==> src/rtl/mips_pkg.sv <==
// Shared MIPS pipeline definitions: opcodes, ALUOp encodings and control-bundle widths.
package mips_pkg;

    typedef enum logic [5:0] {
        OP_RTYPE = 6'h00,
        OP_BEQ   = 6'h04,
        OP_LW    = 6'h23,
        OP_SW    = 6'h2B
    } opcode_e;

    localparam logic [1:0] ALUOP_MEM   = 2'b00;
    localparam logic [1:0] ALUOP_BEQ   = 2'b01;
    localparam logic [1:0] ALUOP_RTYPE = 2'b10;

    localparam int unsigned WB_W = 2;
    localparam int unsigned M_W  = 3;
    localparam int unsigned EX_W = 4;

endpackage

==> src/rtl/i_decode_if.sv <==
// Register-file bus between the decode stage (master) and the register file (slave).
interface i_decode_if #(
    parameter int unsigned DW = 32
);
    logic          we;
    logic [4:0]    waddr;
    logic [DW-1:0] wdata;
    logic [4:0]    raddr1;
    logic [4:0]    raddr2;
    logic [DW-1:0] rdata1;
    logic [DW-1:0] rdata2;

    modport master (output we, waddr, wdata, raddr1, raddr2, input rdata1, rdata2);
    modport slave  (input we, waddr, wdata, raddr1, raddr2, output rdata1, rdata2);
endinterface

==> src/rtl/i_decode_reg_file.sv <==
// 32-entry register file: two async read ports, one sync write port, $0 hardwired to zero.
// Optional macro ID_WB_BYPASS_EN forwards a same-cycle write onto the read ports.
module reg_file
    import mips_pkg::*;
#(
    parameter int unsigned NREG = 32,
    parameter int unsigned DW   = 32
)(
    input logic       clk,
    input logic       rst,
    i_decode_if.slave rf
);

    logic [DW-1:0] regs_q [NREG];

    always_ff @(posedge clk or posedge rst) begin
        if (rst) begin
            regs_q <= '{default: '0};
        end else if (rf.we && rf.waddr != '0) begin
            regs_q[rf.waddr] <= rf.wdata;
        end
    end

    always_comb begin
        rf.rdata1 = (rf.raddr1 == '0) ? '0 : regs_q[rf.raddr1];
        rf.rdata2 = (rf.raddr2 == '0) ? '0 : regs_q[rf.raddr2];
`ifdef ID_WB_BYPASS_EN
        // Write-before-read: the in-flight write-back value wins over the stored one.
        if (rf.we && rf.waddr != '0 && rf.waddr == rf.raddr1) rf.rdata1 = rf.wdata;
        if (rf.we && rf.waddr != '0 && rf.waddr == rf.raddr2) rf.rdata2 = rf.wdata;
`endif
    end

endmodule

==> src/rtl/i_decode.sv <==
// MIPS instruction-decode stage: control decode, register read, sign extension and ID/EX register.
// Optional macro ID_WB_BYPASS_EN (in reg_file) enables write-back to read-port bypass.
module i_decode
    import mips_pkg::*;
#(
    parameter int unsigned NREG = 32,
    parameter int unsigned DW   = 32
)(
    input  logic            clk,
    input  logic            rst,
    input  logic [31:0]     IF_ID_instr,
    input  logic [DW-1:0]   IF_ID_npc,
    input  logic            EX_MEM_PCSrc,
    input  logic            MEM_WB_RegWrite,
    input  logic [4:0]      MEM_WB_Writereg,
    input  logic [DW-1:0]   WB_mux5_writedata,
    output logic [WB_W-1:0] ID_EX_wb,
    output logic [M_W-1:0]  ID_EX_m,
    output logic [EX_W-1:0] ID_EX_ex,
    output logic [DW-1:0]   ID_EX_npc,
    output logic [DW-1:0]   ID_EX_readdat1,
    output logic [DW-1:0]   ID_EX_readdat2,
    output logic [DW-1:0]   ID_EX_sign_ext,
    output logic [4:0]      ID_EX_instr_2016,
    output logic [4:0]      ID_EX_instr_1511
);

    i_decode_if #(.DW(DW)) rf_bus ();

    assign rf_bus.we     = MEM_WB_RegWrite;
    assign rf_bus.waddr  = MEM_WB_Writereg;
    assign rf_bus.wdata  = WB_mux5_writedata;
    assign rf_bus.raddr1 = IF_ID_instr[25:21];
    assign rf_bus.raddr2 = IF_ID_instr[20:16];

    reg_file #(.NREG(NREG), .DW(DW)) u_reg_file (
        .clk (clk),
        .rst (rst),
        .rf  (rf_bus)
    );

    logic [WB_W-1:0] wb_d, wb_q;
    logic [M_W-1:0]  m_d,  m_q;
    logic [EX_W-1:0] ex_d, ex_q;
    logic [DW-1:0]   sign_ext_d;

    // Flush only kills control; data fields still load and are don't-care downstream.
    always_comb begin
        wb_d = '0;
        m_d  = '0;
        ex_d = '0;
        if (!EX_MEM_PCSrc) begin
            case (IF_ID_instr[31:26])
                OP_RTYPE: begin wb_d = 2'b10; m_d = 3'b000; ex_d = {1'b1, ALUOP_RTYPE, 1'b0}; end
                OP_LW:    begin wb_d = 2'b11; m_d = 3'b010; ex_d = {1'b0, ALUOP_MEM,   1'b1}; end
                OP_SW:    begin wb_d = 2'b00; m_d = 3'b001; ex_d = {1'b0, ALUOP_MEM,   1'b1}; end
                OP_BEQ:   begin wb_d = 2'b00; m_d = 3'b100; ex_d = {1'b0, ALUOP_BEQ,   1'b0}; end
                default:  begin wb_d = '0;    m_d = '0;     ex_d = '0;                       end
            endcase
        end
    end

    assign sign_ext_d = {{(DW-16){IF_ID_instr[15]}}, IF_ID_instr[15:0]};

    logic [DW-1:0] npc_q, rd1_q, rd2_q, se_q;
    logic [4:0]    rt_q, rd_q;

    always_ff @(posedge clk or posedge rst) begin
        if (rst) begin
            wb_q  <= '0;
            m_q   <= '0;
            ex_q  <= '0;
            npc_q <= '0;
            rd1_q <= '0;
            rd2_q <= '0;
            se_q  <= '0;
            rt_q  <= '0;
            rd_q  <= '0;
        end else begin
            wb_q  <= wb_d;
            m_q   <= m_d;
            ex_q  <= ex_d;
            npc_q <= IF_ID_npc;
            rd1_q <= rf_bus.rdata1;
            rd2_q <= rf_bus.rdata2;
            se_q  <= sign_ext_d;
            rt_q  <= IF_ID_instr[20:16];
            rd_q  <= IF_ID_instr[15:11];
        end
    end

    assign ID_EX_wb         = wb_q;
    assign ID_EX_m          = m_q;
    assign ID_EX_ex         = ex_q;
    assign ID_EX_npc        = npc_q;
    assign ID_EX_readdat1   = rd1_q;
    assign ID_EX_readdat2   = rd2_q;
    assign ID_EX_sign_ext   = se_q;
    assign ID_EX_instr_2016 = rt_q;
    assign ID_EX_instr_1511 = rd_q;

endmodule

==> config.mk <==
export PLATFORM = ihp-sg13g2
export DESIGN_NAME = i_decode
export DESIGN_NICKNAME = d
export VERILOG_FILES = /design/src/rtl/mips_pkg.sv /design/src/rtl/i_decode_if.sv /design/src/rtl/i_decode_reg_file.sv /design/src/rtl/i_decode.sv
export SDC_FILE = /design/constraint.sdc
export NUM_CORES = 2
export LEC_CHECK = 0
export CAP_MARGIN = 20
export CORE_UTILIZATION = 65
export CTS_CLUSTER_DIAMETER = 120
export CTS_CLUSTER_SIZE = 7
export DETAILED_ROUTE_END_ITERATION = 6
export DONT_BUFFER_PORTS = 1
export PLACE_DENSITY = 0.84
export SYNTH_ARGS = -nofsm -noshare
export SYNTH_HDL_FRONTEND = slang
export SYNTH_SLANG_ARGS = --single-unit
==> constraint.sdc <==
create_clock -name clk -period 40.7 [get_ports clk]
set_clock_uncertainty 0.1 [all_clocks]
set_input_delay 4.07 -clock clk [delete_from_list [all_inputs] [get_ports clk]]
set_output_delay 4.07 -clock clk [all_outputs]
set_load 0.01 [all_outputs]
==> results.toml <==
[outcome]
outcome = "finished with violations"
violations = "max-capacitance violations, max-fanout violations"

[timing]
min_period_ns = 6.41
fmax_mhz = 156
fin_crit_sh_pct = 15.8
max_slew_margin_pct = 47.5
rsz0062_at_grt = "no"
worst_slew_pin_slew_ns = 1.32
hold_viol = 0
setup_viol = 0
drv_fanout = 2
setup_tns_ns = 0
slew_violations = 0

[clocking]
hold_buffers = 0
post_cts_resized = 0
cts_buffers = 209
clkSinkCount = 1115
cts_root_buffer = "buf_16"
ctsLongestPathBuffers = 4
cts_setup_buffers = 0
path_clk_slew_ns = 0.02
cts_tree = "built"
clk_latency_ns = 0.41
htreeDepth = 5

[floorplanning]
fp.dieW_microns = 441
tap_cells = 0
ioPinCount = 252
die_h_microns = 441
row_count = 107
die_area_sq_um = 194000
start_util_pct = 65.3
core_sq_um = 164000

[routing]
drc = 0
wl_microns = 224000
firstDrtPassIters = 5
via_per_inst = 8.94
drtIter0Drc = 2658
ant_nets = 0
dr_total_vias = 34500
routedWlPerCell_microns = 58.0

[synthesis]
postSynthCellCount = 3795
synth_fp_nets = 3900
synthFlopType = "dfrbpq_1"
ys_warn_count = 1
synth_area_per_cell_sq_um = 28.2
ys_seq_area_share_pct = 51.0
synth_seq_cells = 1115
synth_area_sq_um = 107000
synth_cell_type_count = 34

[setup_path]
cp_slowest_cell = "buf_8"
crit_path_cell_trace = "buf_8, nor2b_1, buf_1, buf_1, a221oi_1, a21oi_1, a22oi_1, nand2_1"
path_buf_inv = 3
crit_path_end_kind = "flip-flop"
crit_type = "in2reg"
r2r.worst_path.cells = 5
crit_fanout = 242
path_depth = 8
crit_top_cell = "buf_1"
required_ns = 40.89
critical-path-top-delay-family = "buffers and inverters"
start_kind = "primary input"
max_stage_delay_ns = 0.74
rrSetupSlack_ns = 39.46
cp.arrival_ns = 6.60

[final_layout]
fill_cells = 6239
synthToLayoutAreaGrowth_pct = 3.66
seqCellArea_sq_um = 54600
drive_gt1_share_pct = 6.90
fin_nets = 3961
final_util_pct = 67.7
multi_input_comb_area_sq_um = 44200
num_antenna_cells = 0
final_cells = 3856

[global_routing]
grt_pass1_vias = 35300
grt_antenna_before_repair = 0
grt_use_total_pct = 14.5
grt_overflow_total = 0
grt_pass1_wl_microns = 319000
grt_max_degree = 265

[worst_hold_path]
hold_path_depth = 1
hp-class = "reg2reg"

[power_and_ir_drop]
p_leak_nw = 4330
powerDensity_nw_per_um2 = 29.7
vdd_ir_drop_max_mv = 0.504

[place]
dp_cells = 3644
gp_congestion = 0.492
detailed_place_hpwl_microns = 143000
numPortBuffers = 0

[flow_run]
cap_violations = 1
[final timing paths]
check | start | to
worst max-delay path | IF_ID_instr[18] | ID_EX_readdat2[12]
worst min-delay path | u_reg_file.regs_q[444] | u_reg_file.regs_q[444]
worst max register to register | u_reg_file.regs_q[873] | ID_EX_readdat1[9]
worst min register to register | u_reg_file.regs_q[444] | u_reg_file.regs_q[444]
max in group asynchronous | rst | ID_EX_npc[13]
min in group asynchronous | rst | u_reg_file.regs_q[253]
[sequential cells by signal (all words and copies together), names as in the netlist]
register / flops
ID_EX_instr_1511: 5
ID_EX_instr_2016: 5
u_reg_file.regs_q: 992
ID_EX_npc: 32
ID_EX_readdat2: 32
ID_EX_sign_ext: 11
ID_EX_wb: 1
ID_EX_m: 2
ID_EX_readdat1: 32
ID_EX_ex: 3
[worst register-to-register path, stage by stage, from the launching register on]
cell and delay, ns:
dfrbpq_1 0.20, mux2_1 0.11, a221oi_1 0.07, nor4_1 0.22, a21oi_1 0.09, a21oi_1 0.25
[cells in the mapped netlist (8+ instances only)]
cell      count  share of area, %
buf_8       172               3.8
mux2_1     1156                20
nor4_1        9             0.091
buf_4        82               1.1
nand2_1      68              0.46
a221oi_1     58              0.79
buf_2        46              0.39
o21ai_1      36              0.30
nor2b_2       8             0.095
buf_16       27               1.1
mux4_1      462                16
dfrbpq_1   1115                51
a22oi_1     109               1.1
buf_1       164               1.1
inv_1        32              0.16
a21oi_1      49              0.42
nor2b_1      21              0.18
mux2_2       30              0.56
nand3_1      19              0.16
and2_1       23              0.19
nor2_1       44              0.30
nand2b_1     32              0.27
[metrics by stage]
| step | power, mW | hold WS, ns | worst slack [ns] | instance area, sq um |
|---|---|---|---|---|
| 2_1_floorplan | 2.24 | 0.206 | 17.66 | 107000 |
| 3_3_place_gp | 2.18 | 0.217 | 34.14 | 101000 |
| 3_5_place_dp | 2.19 | 0.221 | 34.05 | 101000 |
| 4_1_cts | 3.28 | 0.227 | 34.57 | 111000 |
| 5_1_grt | 3.38 | 0.232 | 34.04 | 111000 |
| 6_report | 3.29 | 0.226 | 34.29 | 111000 |
[logic make-up after synthesis]
logic type | share of synthesized area [%]
multiplexers | 36.6
flip-flops | 51.0
buffers and inverters | 7.71
AND/OR/NAND/NOR | 2.08
AO/OA/AOI/OAI | 2.62
[cell usage in the layout (no fill, tap or decap), drive strengths merged]
cell,Yosys,routed
nand4,2,2
inv,33,34
mux2,1186,1186
and3,2,2
nor3,9,9
a22oi,109,109
dfrbpq,1115,1115
a21oi,49,49
nor2b,29,29
buf,491,551
nand3b,1,1
mux4,462,462
a21o,1,1
nor2,51,51
nand2,71,71
o21ai,36,36
and2,23,23
and4,1,1
nand2b,33,33
nor4,9,9
nand3,19,19
or2,5,5
a221oi,58,58
[report_power, final]
group / total (mW) / internal (mW) / switching [mW]
combinational: 0.330 / 0.225 / 0.104
clock: 1.11 / 0.748 / 0.354
sequential: 1.86 / 1.75 / 0.111
[final cells by class]
cell class / count / share of cell area, %
Clock buffer: 210 / 8.56
Clock inverter: 1 / 0.00654
Inverter: 33 / 0.163
Multi-Input combinational cell: 2156 / 39.8
Sequential cell: 1115 / 49.2
Timing Repair Buffer: 341 / 2.24
[routing by layer]
layer / vias to the layer above / routed length, microns / track usage [%]
Metal5: - / 123 / 0.00348
Metal2: 17400 / 109000 / 33.7
Metal4: 23 / 9210 / 0.460
Metal3: 1159 / 105000 / 24.5
Metal1: 15900 / - / -
Power figures use the tool's default switching activity.
